[src/rtl/ddr_line_fetch.sv]
// ddr_line_fetch: scanline prefetcher feeding a pixel FIFO from DDR burst-of-2 reads.
// Ports:
//   clk133_p_i      sole clock, rising edge
//   rst_i           asynchronous reset, active low
//   frame_start_i   pulse: line counter/address back to FRAME_BASE, clears underflow
//   line_start_i    pulse: (re)start fetching the current scanline
//   rd_req_o        burst read request, rd_addr_o its even start address
//   rd_ack_i        request accepted; rd_valid_i/rd_data_i return one word per pulse
//   pix_rd_i        pop FIFO head; pix_data_o head (0 when empty), pix_empty_o
//   line_done_o     pulse after the last word of a line is written
//   underflow_o     sticky, pop attempted while empty
// Build option: FETCH_LINE_DOUBLE_EN fetches every source line twice (2x vertical scan).
module ddr_line_fetch #(
    parameter int ADDR_W     = 25,
    parameter int LINE_WORDS = 640,
    parameter int LINES      = 480,
    parameter int FIFO_DEPTH = 32,
    parameter int FRAME_BASE = 0
) (
    input  logic              clk133_p_i,
    input  logic              rst_i,
    input  logic              frame_start_i,
    input  logic              line_start_i,
    output logic              rd_req_o,
    output logic [ADDR_W-1:0] rd_addr_o,
    input  logic              rd_ack_i,
    input  logic              rd_valid_i,
    input  logic [15:0]       rd_data_i,
    input  logic              pix_rd_i,
    output logic [15:0]       pix_data_o,
    output logic              pix_empty_o,
    output logic              line_done_o,
    output logic              underflow_o
);
    localparam int PW = $clog2(FIFO_DEPTH);
    localparam int CW = $clog2(FIFO_DEPTH + 1);
    localparam int WW = $clog2(LINE_WORDS + 1);
    localparam int LW = LINES > 1 ? $clog2(LINES) : 1;
    localparam logic [ADDR_W-1:0] BASE = ADDR_W'(FRAME_BASE);
    localparam logic [ADDR_W-1:0] STEP = ADDR_W'(LINE_WORDS);

    typedef enum logic [2:0] {IDLE, REQ, WAIT0, WAIT1, DRAIN} state_t;

    state_t            state_q, state_d;
    logic [WW-1:0]     words_left_q, words_left_d;
    logic [ADDR_W-1:0] cur_addr_q, cur_addr_d, line_addr_q, line_addr_d, rd_addr_q, rd_addr_d;
    logic [LW-1:0]     line_cnt_q, line_cnt_d;
    logic [1:0]        drain_q, drain_d, rem;
    logic              restart_q, restart_d;
    logic [PW-1:0]     wr_ptr_q, wr_ptr_d, rd_ptr_q, rd_ptr_d;
    logic [CW-1:0]     count_q, count_d;
    logic [15:0]       mem_q [FIFO_DEPTH];
    logic [15:0]       pix_data_q, pix_data_d;
    logic              rd_req_q, rd_req_d, pix_empty_q, pix_empty_d;
    logic              line_done_q, line_done_d, underflow_q, underflow_d;
    logic              wr_en, pop, flush, go, suppress, adv, last;
`ifdef FETCH_LINE_DOUBLE_EN
    logic              dbl_q, dbl_d;
`endif

    always_comb begin
        state_d      = state_q;
        words_left_d = words_left_q;
        cur_addr_d   = cur_addr_q;
        line_addr_d  = line_addr_q;
        line_cnt_d   = line_cnt_q;
        drain_d      = drain_q;
        restart_d    = restart_q;
`ifdef FETCH_LINE_DOUBLE_EN
        dbl_d        = dbl_q;
`endif
        wr_en        = 1'b0;
        flush        = 1'b0;
        go           = 1'b0;
        suppress     = 1'b0;
        adv          = 1'b0;
        line_done_d  = 1'b0;
        // words of the outstanding burst still to arrive after this cycle
        rem          = (state_q == WAIT0 ? 2'd2 : 2'd1) - {1'b0, rd_valid_i};
        underflow_d  = (underflow_q && !frame_start_i) || (pix_rd_i && count_q == '0);
        last         = line_cnt_q == LW'(LINES - 1);
        if (frame_start_i) begin
            line_cnt_d  = '0;
            line_addr_d = BASE;
`ifdef FETCH_LINE_DOUBLE_EN
            dbl_d       = 1'b0;
`endif
        end
        case (state_q)
            IDLE: go = line_start_i;
            REQ: begin
                if (rd_req_q && rd_ack_i) begin
                    if (line_start_i || frame_start_i) begin
                        state_d   = DRAIN;
                        drain_d   = 2'd2;
                        restart_d = line_start_i;
                        flush     = 1'b1;
                    end else begin
                        state_d = WAIT0;
                    end
                end else if (line_start_i) begin
                    // one idle cycle so rd_addr never moves under an asserted request
                    go       = 1'b1;
                    suppress = 1'b1;
                end else if (frame_start_i) begin
                    state_d = IDLE;
                end
            end
            WAIT0, WAIT1: begin
                if (line_start_i || frame_start_i) begin
                    flush     = 1'b1;
                    drain_d   = rem;
                    restart_d = line_start_i;
                    state_d   = rem == 2'd0 ? IDLE : DRAIN;
                    go        = rem == 2'd0 && line_start_i;
                end else if (rd_valid_i) begin
                    wr_en = 1'b1;
                    if (state_q == WAIT0) begin
                        state_d = WAIT1;
                    end else begin
                        cur_addr_d   = cur_addr_q + ADDR_W'(2);
                        words_left_d = words_left_q - WW'(2);
                        adv          = words_left_q == WW'(2);
                        line_done_d  = adv;
                        state_d      = adv ? IDLE : REQ;
                    end
                end
            end
            DRAIN: begin
                flush     = 1'b1;
                restart_d = line_start_i || (restart_q && !frame_start_i);
                if (rd_valid_i) drain_d = drain_q - 2'd1;
                if (rd_valid_i && drain_q == 2'd1) begin
                    state_d = IDLE;
                    go      = restart_d;
                end
            end
            default: state_d = IDLE;
        endcase
        if (adv) begin
            line_cnt_d  = last ? '0 : line_cnt_q + LW'(1);
`ifdef FETCH_LINE_DOUBLE_EN
            dbl_d       = !last && !dbl_q;
            line_addr_d = last ? BASE : dbl_q ? line_addr_q + STEP : line_addr_q;
`else
            line_addr_d = last ? BASE : line_addr_q + STEP;
`endif
        end
        if (go) begin
            state_d      = REQ;
            words_left_d = WW'(LINE_WORDS);
            cur_addr_d   = line_addr_d;
            flush        = 1'b1;
        end
    end

    always_comb begin
        pop         = pix_rd_i && count_q != '0 && !flush;
        wr_ptr_d    = flush ? '0 : wr_ptr_q + PW'(wr_en);
        rd_ptr_d    = flush ? '0 : rd_ptr_q + PW'(pop);
        count_d     = flush ? '0 : count_q + CW'(wr_en) - CW'(pop);
        // only request when two free entries guarantee the burst fits
        rd_req_d    = state_d == REQ && !suppress && count_d <= CW'(FIFO_DEPTH - 2);
        rd_addr_d   = state_d == REQ ? cur_addr_d : rd_addr_q;
        pix_empty_d = count_d == '0;
        // bypass the word being written when it becomes the new head
        pix_data_d  = pix_empty_d ? '0 : (wr_en && rd_ptr_d == wr_ptr_q) ? rd_data_i : mem_q[rd_ptr_d];
    end

    always_ff @(posedge clk133_p_i) begin
        if (wr_en) mem_q[wr_ptr_q] <= rd_data_i;
    end

    always_ff @(posedge clk133_p_i or negedge rst_i) begin
        if (!rst_i) begin
            state_q      <= IDLE;
            words_left_q <= '0;
            cur_addr_q   <= BASE;
            line_addr_q  <= BASE;
            line_cnt_q   <= '0;
            drain_q      <= '0;
            restart_q    <= 1'b0;
            wr_ptr_q     <= '0;
            rd_ptr_q     <= '0;
            count_q      <= '0;
            rd_req_q     <= 1'b0;
            rd_addr_q    <= '0;
            pix_data_q   <= '0;
            pix_empty_q  <= 1'b1;
            line_done_q  <= 1'b0;
            underflow_q  <= 1'b0;
`ifdef FETCH_LINE_DOUBLE_EN
            dbl_q        <= 1'b0;
`endif
        end else begin
            state_q      <= state_d;
            words_left_q <= words_left_d;
            cur_addr_q   <= cur_addr_d;
            line_addr_q  <= line_addr_d;
            line_cnt_q   <= line_cnt_d;
            drain_q      <= drain_d;
            restart_q    <= restart_d;
            wr_ptr_q     <= wr_ptr_d;
            rd_ptr_q     <= rd_ptr_d;
            count_q      <= count_d;
            rd_req_q     <= rd_req_d;
            rd_addr_q    <= rd_addr_d;
            pix_data_q   <= pix_data_d;
            pix_empty_q  <= pix_empty_d;
            line_done_q  <= line_done_d;
            underflow_q  <= underflow_d;
`ifdef FETCH_LINE_DOUBLE_EN
            dbl_q        <= dbl_d;
`endif
        end
    end

    assign rd_req_o    = rd_req_q;
    assign rd_addr_o   = rd_addr_q;
    assign pix_data_o  = pix_data_q;
    assign pix_empty_o = pix_empty_q;
    assign line_done_o = line_done_q;
    assign underflow_o = underflow_q;
endmodule

[config.mk]
export PLATFORM = asap7
export DESIGN_NAME = ddr_line_fetch
export DESIGN_NICKNAME = d
export VERILOG_FILES = /design/src/rtl/ddr_line_fetch.sv
export SDC_FILE = /design/constraint.sdc
export NUM_CORES = 1
export LEC_CHECK = 0
export BUFFER_PORTS_ARGS = -buffer_cell BUFx2_ASAP7_75t_R
export CORE_MARGIN = 1.5
export CORE_UTILIZATION = 57
export CORNER = BC
export DETAILED_ROUTE_END_ITERATION = 10
export GPL_TIMING_DRIVEN = 0
export PLACE_DENSITY = 0.78
export SLEW_MARGIN = 20
export SYNTH_ARGS = -nofsm -noshare
export SYNTH_HDL_FRONTEND = slang
export SYNTH_SLANG_ARGS = --single-unit
[constraint.sdc]
# times in ps, capacitances in fF
create_clock -name clk133_p_i -period 480 [get_ports clk133_p_i]
set_input_delay 144 -clock clk133_p_i [delete_from_list [all_inputs] [get_ports clk133_p_i]]
set_output_delay 144 -clock clk133_p_i [all_outputs]
set_load 5 [all_outputs]
# Yosys cells after proc, flatten, opt, wreduce, memory -nomap -nowiden
# Memory sizes are Yosys's and may differ from the RTL's.
# Cells that the tools add are included.
# word_totals
reg_bits,136
ramBits,512
input_bits,23
mem_count,1
# memory_table
name,words,word_bits,read_ports,rd_clocked_by_memory_dff,write_ports,line,text
mem_q,32,16,1,0,1,52,logic [15:0] mem_q [FIFO_DEPTH];
# classes
addsub,10
n_lt_le_gt_ge,1
n_eq_ne,15
muxes,61
reduce_logical,30
# ops
op,n
$mux 25,8
$mux 10,5
$mux 16,2
$mux 3,9
$mux 9,3
$add 25x10->25 const B,1
$add 25x2->25 const B,1
$mux 1,20
$logic_not 6->1,2
$mux 2,6
$ne 2x2->1 const B,6
$pmux 3 s4,1
$logic_and 1x1->1,11
$add 5x1->5,2
$eq 10x2->1 const B,1
$mux 5,2
$sub 10x2->10 const B,1
$add 9x1->9 const B,1
$eq 9x9->1 const B,1
$add 6x1->6,1
$eq 3x1->1 const B,2
$eq 3x2->1 const B,2
$le 6x5->1 const B,1
$mux 6,1
other kinds (20),27

# Logic depth before layout (Yosys ltp)
# Gate-level depths: netlist of run 1.
# logic_depth
depth_word,16
mapped_depth,18

# Least setup slack after synthesis of run 1
# Ideal clock, no wire load.
# synth_timing
path_type,input to register
startpoint,in rd_valid_i
endpoint,"reg pix_data_q[10], in the netlist pix_data_o[10]"
arrival_ps,513.3
t_required_ps,474.1
path_slack_ps,-39.2
cell_stages,18
n_path_buf,3
cell_sequence,BUFx2 > INVx1 > OR3x1 > AO21x1 > AND4x1 > BUFx2 > XNOR2x2 > NOR2x1 > FAx1 > OR4x1 > INVx1 > AO21x1 > XNOR2x2 > AND2x2 > OR3x1 > OR4x1 > BUFx2 > OA211x2
# synth_lines
element,line,text
start: declaration,27,"input logic rd_valid_i,"
$sub 2x1->2,79,"rem = (state_q == WAIT0 ? 2'd2 : 2'd1) - {1'b0, rd_valid_i};"
$logic_not 2->1,115,go = rem == 2'd0 && line_start_i;
$logic_and 1x1->1,115,
$mux 1,110,if (line_start_i || frame_start_i) begin
$pmux 1 s4,89,case (state_q)
$mux 1,149,if (go) begin
$logic_not 1->1,158,pop = pix_rd_i && count_q != '0 && !flush;
$logic_and 1x1->1,158,
$sub 6x1->6,161,count_d = flush ? '0 : count_q + CW'(wr_en) - CW'(pop);
$mux 6 *,161,
via count_d[4],51,"logic [CW-1:0] count_q, count_d;"
$logic_not 6->1 *,165,pix_empty_d = count_d == '0;
$mux 16 *,167,pix_data_d = pix_empty_d ? '0 : (wr_en && rd_ptr_d == wr_ptr_q) ? rd_data_i : mem_q[rd_ptr_d];
via pix_data_d[10],53,"logic [15:0] pix_data_q, pix_data_d;"
end signal: assignment,208,pix_data_q <= pix_data_d;
end: declaration,53,
# Mark *: on every way through the listed nets, which the timed path passes. The rest lies on a longest branch.
# A chain may end at the register's enable or synchronous reset.

# Worst setup path after layout of run 1
# layout_timing
startpoint,in line_start_i
endpoint,"reg pix_data_q[12], in the netlist pix_data_o[12]"
# layout_lines
element,line,text
start: declaration,23,"input logic line_start_i,"
"parallel branches: the longest is 8 deep, another holds $add 6x1->6",-,
$mux 6 *,161,
via count_d[4],51,
$logic_not 6->1 *,165,
$mux 16 *,167,
via pix_data_d[12],53,
# Mark *: on every way through the listed nets, which the timed path passes.

==> results of run 1 <==
state kept, by name, indices dropped and copies added (netlist names):
register      count
count_q           6
words_left_q      9
line_cnt_q        9
restart_q         1
rd_ptr_q          5
rd_addr_o        25
cur_addr_q       25
pix_empty_o       1
underflow_o       1
drain_q           2
line_done_o       1
wr_ptr_q          5
pix_data_o       16
rd_req_o          1
mem_q           512
line_addr_q      25
state_q           3
worst max-delay path, stage by stage:
cell,delay [ps]
BUFx2,16
OR2x2,20
AND2x4,14
AOI21x1,19
AND4x1,25
BUFx3,19
XNOR2x2,29
NOR2x1,11
FAx1,23
OR4x1,30
INVx1,7
AO21x1,12
XNOR2x2,26
AND2x4,14
OR3x1,19
OR4x1,43
BUFx3,28
OA211x2,31
routing by layer:
layer	track usage (%)	vias to the layer above
M6	0	0
M7	0	-
M1	-	11900
M5	2.49	11
M3	28.4	2595
M4	4.23	212
M2	32.3	17800
worst min-delay path by stage:
stage                  startpoint            end  cells after the start
floorplan           cur_addr_q[0]  cur_addr_q[0]                      1
finish              cur_addr_q[0]  cur_addr_q[0]                      1
CTS                 cur_addr_q[0]  cur_addr_q[0]                      1
global route        cur_addr_q[0]  cur_addr_q[0]                      1
global placement    cur_addr_q[0]  cur_addr_q[0]                      1
detailed placement  cur_addr_q[0]  cur_addr_q[0]                      1
layout make-up:
| class | count | area, um^2 | share of cell area [%] |
|---|---|---|---|
| Clock inverter | 7 | 0.642 | 0.133 |
| Clock buffer | 55 | 15.1 | 3.12 |
| Tie cell | 135 | 5.90 | 1.22 |
| Buffer | 293 | 22.2 | 4.59 |
| Timing Repair Buffer | 67 | 5.41 | 1.12 |
| Tap cell | 258 | 7.52 | 1.56 |
| Inverter | 175 | 7.79 | 1.61 |
| Sequential cell | 647 | 200 | 41.5 |
| Multi-Input combinational cell | 2268 | 218 | 45.2 |
power by group through the flow:
| stage | Combinational [uW] | Clock, uW | Sequential [uW] |
|---|---|---|---|
| global route | 2800 | 1680 | 2280 |
| global placement | 2680 | 0 | 2340 |
| detailed placement | 2680 | 0 | 2340 |
| floorplan | 2160 | 0 | 2330 |
| CTS | 2690 | 1620 | 2280 |
| finish | 2730 | 1630 | 2270 |
per-stage QoR:
stage,worst slack (ps),cell area (um^2)
2_1_floorplan,-18.5,455
3_3_place_gp,-60.1,467
3_5_place_dp,-59.9,467
4_1_cts,12.2,483
5_1_grt,0.730,483
6_report,4.38,483
placed cells by master (no fill, tap or decap), drive strengths merged, types with 37 or more instances in the layout:
| cell type | Yosys | layout |
|---|---|---|
| OA211 | 142 | 142 |
| OAI21 | 44 | 44 |
| AOI21 | 37 | 37 |
| OR2 | 52 | 52 |
| INV | 175 | 182 |
| OR4 | 98 | 98 |
| OA21 | 134 | 134 |
| BUF | 293 | 415 |
| NAND2 | 323 | 323 |
| AND2 | 52 | 52 |
| AND4 | 97 | 97 |
| AND3 | 73 | 73 |
| NOR2 | 496 | 496 |
| DFFASRHQN | 135 | 135 |
| AO21 | 549 | 549 |
| DFFHQN | 512 | 512 |
| TIEHI | 1 | 135 |
| OR3 | 45 | 45 |
cells by family (layout without fill, tap and decap cells):
family          Yosys count  count (layout)
compound gates          969             969
xor+xnor                 40              40
fa+ha+maj                 1               1
buf+inv                 468             597
flops                   647             647
other cells               1             135
simple gates           1258            1258
==> metrics, run 1 <==
status completed; combinational share of power 41.1%; largest family of logic cells by synthesized area simple AND/OR/NAND/NOR gates; RePlAce Congestion 0.642; hold crit path type register to register; root buf cell BUFx8; CTS Sinks 647; synthesized-area fraction occupied by adder cells 0.0455%; worst skew pair latency 77 ps; nets@finish 3645; Yosys top cell area share 33.3%; Mapped Area 448 um^2; Layout area overhead 7.77%; startpoint types input pin; drt drc 0; Clk pwr share 24.6%; XOR/XNOR Fraction of Synth Area 1.43%; Num CTS Buffers 34; Cell variety after synth 43; Worst Tran Pin Value 130 ps; Pwr Density 13700 nW/um^2; peak supply drop 6.49 mV; Total Wirelength 11.5 mm; Fillers 4095; core area 779 um^2; Final setup viols 0; M4 wire len 1.69 mm; Most used DFF post-synth DFFHQNx1; commonest cells in the netlist 549 x AO21x1, 512 x DFFHQNx1, 496 x NOR2x1; post-synthesis sequential area ratio 44.7%; switching share of total power 36.0%; n_diodes 0; Hold Vio Cnt, Final 0; Hold Slack 36.5 ps; Cells after Synth 3384; Compound-Gate Fraction of Synth Area 21.8%; most common cell in the synthesized netlist AO21x1; final core occ 62.0%; largest net degree at the start of global routing 54; Worst R2R Path Depth 17; min Tclk post-route 476 ps; Slew Viols, Final 0; vias 32.5k; Vias/cell 8.32; CP Capture Point pix_data_o[12]; post-detailed-route wirelength per cell 2.94 um; GRT overflow 0; simple-gate area share of the yosys netlist 25.4%; FF+latch count, synth 647; Clock Path Buffers 3; Post-synth ARST share 20.9%; post-CTS setup buffer count 0; Mean Syn Cell Area 0.132 um^2; Initial DRT Pass Iterations 4; FF-to-FF setup slack 16 ps; top cells by area, synth DFFHQNx1 33%, DFFASRHQNx1 11%, AO21x1 11%; Setup crit start line_start_i; Max-Cap Viols 0; total die area 964 um^2; htree depth 2; share of layout cells above drive strength 1 23.9%; RSZ-0062 raised after global routing no; first-pass GRT wire length 16.6 mm; Final Instance Count excl. Fillers 3905; Yosys top cell by area DFFHQNx1; Worst Setup End Kind register; CP arrival 538 ps; max-slew headroom at the worst pin 59.3%; YS warnings 1; Leak Pwr 0.308 uW; die width 31.0 um; Initial Util 57.5%; Total GRT Usage 13.8%; final worst-path cycle share 99.1%; Int Pwr 4240 uW; Initial DRC Count 829; Port Buffers 65; CP Max Fanout 10; post-route setup TNS 0 ps; R2R Path End pix_data_o[12]; skew final 10.1 ps; hold_buf cts 0; Top Layer Used M6; CTS resizes 0; switching power 2390 uW; Crit Reg-Reg Startpoint state_q[0]; dpl cells 3843; Total Power 6630 uW; vias in the first global route 28.0k; Die H 31.0 um; sequential power share 34.3%; crit path kind input pin to register; CTS tree done; post-route antenna net violation count 0; io pins 68; DRT M2 WL 3.88 mm; num rows 103; clk slew on worst S/H paths 15 ps; Fmax 2100 MHz; Critical Path RT 542 ps; M3 wire length 5.59 mm; dpl hpwl 8.44 mm
No activity file was read; power rests on OpenSTA's default activity.
==> run 2, diff against run 1 <==
--- a/config.mk
+++ b/config.mk
@@ -10,8 +10,8 @@
 export CORE_UTILIZATION = 57
 export CORNER = BC
 export DETAILED_ROUTE_END_ITERATION = 10
-export GPL_TIMING_DRIVEN = 0
 export PLACE_DENSITY = 0.78
+export SETUP_SLACK_MARGIN = 5.0
 export SLEW_MARGIN = 20
 export SYNTH_ARGS = -nofsm -noshare
 export SYNTH_HDL_FRONTEND = slang
==> run 2 against run 1 <==
Net effect: non-clock buffer count decreased by 197; largest power group unchanged; first-iteration DRC count decreased by 5.3%; flip-flop and latch count unchanged; critical path type is now register to register; die area unchanged; worst setup slack improved by 53 ps.
==> metrics, run 2 (synthesized netlist as in run 1, its figures left out) <==
status completed; most frequent cells in the layout 548 x AO21x1, 512 x DFFHQNx1, 496 x NOR2x1; Clock Path Buffers 3; worst setup margin 57.6 ps; core area 779 um^2; largest net degree at the start of global routing 71; n_diodes 0; Initial DRT Pass Iterations 6; FF-to-FF setup slack 58 ps; CTS Sinks 647; num rows 103; total die area 964 um^2; final worst-path cycle share 88.0%; CP arrival 484 ps; Worst Tran Pin Value 209 ps; Max stage delay on crit path 61 ps; hold_buf cts 0; CP Max Fanout 17; skew final 8.00 ps; Leak Pwr 0.298 uW; Total GRT Usage 11.6%; Total Power 6320 uW; Initial DRC Count 785; root buf cell BUFx8; post-CTS setup buffer count 0; nets@finish 3449; dpl hpwl 6.14 mm; Initial Util 57.5%; Slew Viols, Final 0; crit-path leading delay family simple AND/OR/NAND/NOR gates; startpoint types register; dpl cells 3646; worst skew pair latency 73 ps; min Tclk post-route 422 ps; Slowest-stage cell, CP DFFASRHQNx1; RePlAce Congestion 0.589; Fillers 3672; Total Wirelength 9.54 mm; final core occ 60.2%; Critical path buffers and inverters 2; Worst Setup End Kind register; GRT overflow 0; post-route antenna net violation count 0; Post-Place Worst Slack 2.79 ps; peak supply drop 6.21 mV; Hold Slack 38.0 ps; CTS resizes 0; Final setup viols 0; io pins 68; RSZ-0062 raised after global routing no; vias in the first global route 27.3k; hold crit path type register to register; first-pass GRT wire length 14.6 mm; Fmax 2370 MHz; Biggest register mem_q; Critical Path RT 542 ps; max reg flops 512; share of layout cells above drive strength 1 19.5%; Hold Vio Cnt, Final 0; Layout area overhead 4.67%; Die H 31.0 um; commonest non-fill, non-tap cell in the layout AO21x1; Max-Cap Viols 0; max-slew headroom at the worst pin 34.6%; clk slew on worst S/H paths 14 ps; Final Instance Count excl. Fillers 3708; Vias/cell 8.21; die width 31.0 um; vias 30.4k; Pwr Density 13500 nW/um^2; drt drc 0; htree depth 2; post-detailed-route wirelength per cell 2.57 um; crit path kind register to register; Port Buffers 67; CTS tree done; crit-path cells NAND2x1 > NOR2x1 > AOI21x1 > AND4x1 > XNOR2x2 > NOR2x1 > FAx1 > OR4x1 > INVx1 > AO21x1 > XNOR2x2 > AND2x4 > OR3x1 > OR4x1 > BUFx6f > OA211x2; Num CTS Buffers 35
==> run 2: cell types whose count changed in the layout (fill, tap and decap cells not counted), moves of 2 or more <==
cell	before	now
BUFx12	8	2
INVx5	3	0
OR4x1	98	96
OR4x2	0	2
BUFx16f	34	32
BUFx3	16	70
BUFx6f	5	26
BUFx2	335	72
INVx2	1	3
==> run 2: per-stage QoR <==
step	cell area, um^2	setup TNS, ps
6_report	469	0
3_5_place_dp	455	0
2_1_floorplan	455	-187
5_1_grt	469	0
3_3_place_gp	455	0
4_1_cts	469	0
==> run 2: path summary, 6_finish.rpt <==
kind                                 from  depth (start not counted)         endpoint
setup / recovery               state_q[1]                         16    pix_data_o[0]
hold / removal             line_addr_q[6]                          1   line_addr_q[6]
setup reg to reg               state_q[1]                         16    pix_data_o[0]
hold reg to reg            line_addr_q[6]                          1   line_addr_q[6]
max in group asynchronous           rst_i                          2       count_q[4]
min in group asynchronous           rst_i                          1  words_left_q[4]
==> run 2: cell type report <==
type	instances	area, um^2	share of cell area [%]
Clock buffer	53	13.3	2.83
Clock inverter	9	0.919	0.196
Inverter	175	7.81	1.67
Multi-Input combinational cell	2268	218	46.5
Sequential cell	647	200	42.7
Tap cell	258	7.52	1.60
Tie cell	135	5.90	1.26
Timing Repair Buffer	163	15.2	3.23
==> run 2: power by group <==
part | switching [uW] | leakage, uW | internal, uW | total, uW
Combinational | 1390 | 0.206 | 1150 | 2540
Sequential | 128 | 0.0780 | 2170 | 2300
Clock | 713 | 0.0135 | 772 | 1490
Total | 2230 | 0.298 | 4090 | 6320
==> run 2: layer usage <==
metal | wire length (um) | share of wire (%) | global-route usage [%] | up-vias
M7 | 0 | 0 | 0 | -
M6 | 0 | 0 | 0 | 0
M5 | 189 | 2.0 | 1.68 | 0
M4 | 1190 | 12 | 2.61 | 158
M3 | 4790 | 50 | 24.5 | 2112
M2 | 3370 | 35 | 27.4 | 16700
M1 | - | - | - | 11500
==> run 2: worst reg2reg max path, stage delays in order, from the launching register on <==
cell and delay (ps):
DFFASRHQNx1 61, NAND2x1 31, NOR2x1 24, AOI21x1 20
AND4x1 29, XNOR2x2 29, NOR2x1 12, FAx1 18
OR4x1 30, INVx1 7, AO21x1 13, XNOR2x2 26
AND2x4 14, OR3x1 19, OR4x1 28, BUFx6f 17
OA211x2 36
==> run 3, diff against run 2 <==
==> constraint.sdc (replaced) <==
# times in ps, capacitances in fF
create_clock -name clk133_p_i -period 480 [get_ports clk133_p_i]
set_input_delay 72 -clock clk133_p_i [delete_from_list [all_inputs] [get_ports clk133_p_i]]
set_output_delay 72 -clock clk133_p_i [all_outputs]
set_load 5 [all_outputs]
==> run 3 against run 2 <==
Net effect: clock power is 9% higher; die area stayed put; wire length is 0.61% higher; largest power group unchanged; global-route usage is 0.059 points higher; cell count is 0.73% lower; register-to-register slack worse by 40 ps; first-iteration DRC count is 18% higher; non-clock buffer count is 29 lower.
==> metrics, run 3 (synthesized netlist as in run 1, its figures left out) <==
Top Layer Used M5; Post-Place Worst Slack 6.24 ps; CTS Sinks 647; Initial Util 57.5%; most frequent cells in the layout 549 x AO21x1, 512 x DFFHQNx1, 496 x NOR2x1; M3 wire length 4.89 mm; num rows 103; post-detailed-route wirelength per cell 2.61 um; hold_buf cts 0; max-slew headroom at the worst pin 41.6%; CTS resizes 0; Vias/cell 8.20; Port Buffers 67; worst setup margin 17.2 ps; Final setup viols 0; GRT overflow 0; CTS tree done; Num CTS Buffers 35; Worst Tran Pin Value 187 ps; Die H 31.0 um; hold crit path type input pin to async pin; M4 wire len 1.11 mm; Slew Viols, Final 0; root buf cell BUFx8; core area 779 um^2; Critical path buffers and inverters 2; vias 30.2k; RePlAce Congestion 0.575; Fmax 2160 MHz; post-CTS setup buffer count 0; DRT M2 WL 3.48 mm; vias in the first global route 27.0k; crit-path leading delay family simple AND/OR/NAND/NOR gates; Leak Pwr 0.295 uW; Clock Path Buffers 3; die width 31.0 um; CP arrival 527 ps; drt drc 0; largest net degree at the start of global routing 72; nets@finish 3420; Critical Path RT 544 ps; Setup crit start state_q[0]; skew final 8.03 ps; Max stage delay on crit path 59 ps; clk slew on worst S/H paths 15 ps; share of layout cells above drive strength 1 18.9%; Pwr Density 13700 nW/um^2; post-route antenna net violation count 0; Layout area overhead 4.20%; commonest non-fill, non-tap cell in the layout AO21x1; crit-path cells INVx1 > AND4x1 > NAND2x1 > AND4x1 > XNOR2x2 > NOR2x1 > FAx1 > OR4x1 > INVx1 > AO21x1 > XNOR2x2 > AND2x2 > OR3x1 > OR4x2 > OA211x2; RSZ-0062 raised after global routing no; min Tclk post-route 463 ps; first-pass GRT wire length 14.7 mm; crit path kind register to register; final worst-path cycle share 96.4%; CP Max Fanout 17; Total GRT Usage 11.6%; io pins 68; max reg flops 512; htree depth 2; total die area 964 um^2; Total Wirelength 9.60 mm; status completed; Crit Reg-Reg Startpoint state_q[0]; Initial DRC Count 924; Biggest register mem_q; peak supply drop 5.86 mV; Worst Setup End Kind register; worst skew pair latency 75 ps; Slowest-stage cell, CP DFFASRHQNx1; Hold Slack 13.7 ps; post-route setup TNS 0 ps; startpoint types register; n_diodes 0; dpl hpwl 6.02 mm; Max-Cap Viols 0; Hold Vio Cnt, Final 0; Initial DRT Pass Iterations 4
-- run 3: changes by cell type in the layout (fill, tap and decap cells not counted), sizes merged --
cell / change
CKINVDC: +2
BUF: -29
-- run 3: worst register-to-register path, stage by stage (launching register included) --
cell	delay, ps
DFFASRHQNx1	59
INVx1	31
AND4x1	25
NAND2x1	19
AND4x1	45
XNOR2x2	34
NOR2x1	11
FAx1	23
OR4x1	30
INVx1	7
AO21x1	13
XNOR2x2	25
AND2x2	16
OR3x1	20
OR4x2	47
OA211x2	48
-- run 3: path summary, 6_finish.rpt --
kind | end | slack, ps | depth (start not counted)
worst min-delay path | rd_addr_o[20] | 14 | 1
min in group clk133_p_i | underflow_o | 17 | 2
worst max register to register | pix_data_o[6] | 17 | 15
worst max-delay path | pix_data_o[6] | 17 | 15
max in group asynchronous | pix_data_o[7] | 362 | 2
worst min register to register | line_addr_q[4] | 38 | 1
-- run 3: metrics by stage --
| step | total power (uW) | util, % | instances | instance area (um^2) |
|---|---|---|---|---|
| finish | 6390 | 59.9 | 3681 | 467 |
| global route | 6540 | 59.9 | 3681 | 467 |
| CTS | 6380 | 59.9 | 3681 | 467 |
| detailed placement | 4820 | 57.9 | 3617 | 451 |
| global placement | 4800 | 57.9 | 3617 | 451 |
| floorplan | 4480 | - | 3518 | 454 |
-- run 3: routing by layer --
layer / up-vias / track usage, %
M7: - / 0
M6: 0 / 0
M5: 0 / 1.20
M4: 113 / 2.34
M3: 1946 / 25.1
M2: 16700 / 27.6
M1: 11400 / -
-- run 3: layout make-up --
cell class / instances / area, um^2
sequential: 647 / 200
clock buffer: 53 / 14.4
multi-input combinational: 2268 / 218
fill: 3790 / 312
inverter: 175 / 7.80
timing repair buffer: 134 / 11.2
tap: 258 / 7.52
clock inverter: 11 / 1.88
tie: 135 / 5.90
-- run 3: report_power, final --
group          internal, uW  leakage, uW  switching [uW]  total [uW]
Clock                   863       0.0153             756        1620
Combinational          1100        0.201            1380        2480
Sequential             2170       0.0780             127        2290
Total                  4130        0.295            2260        6390
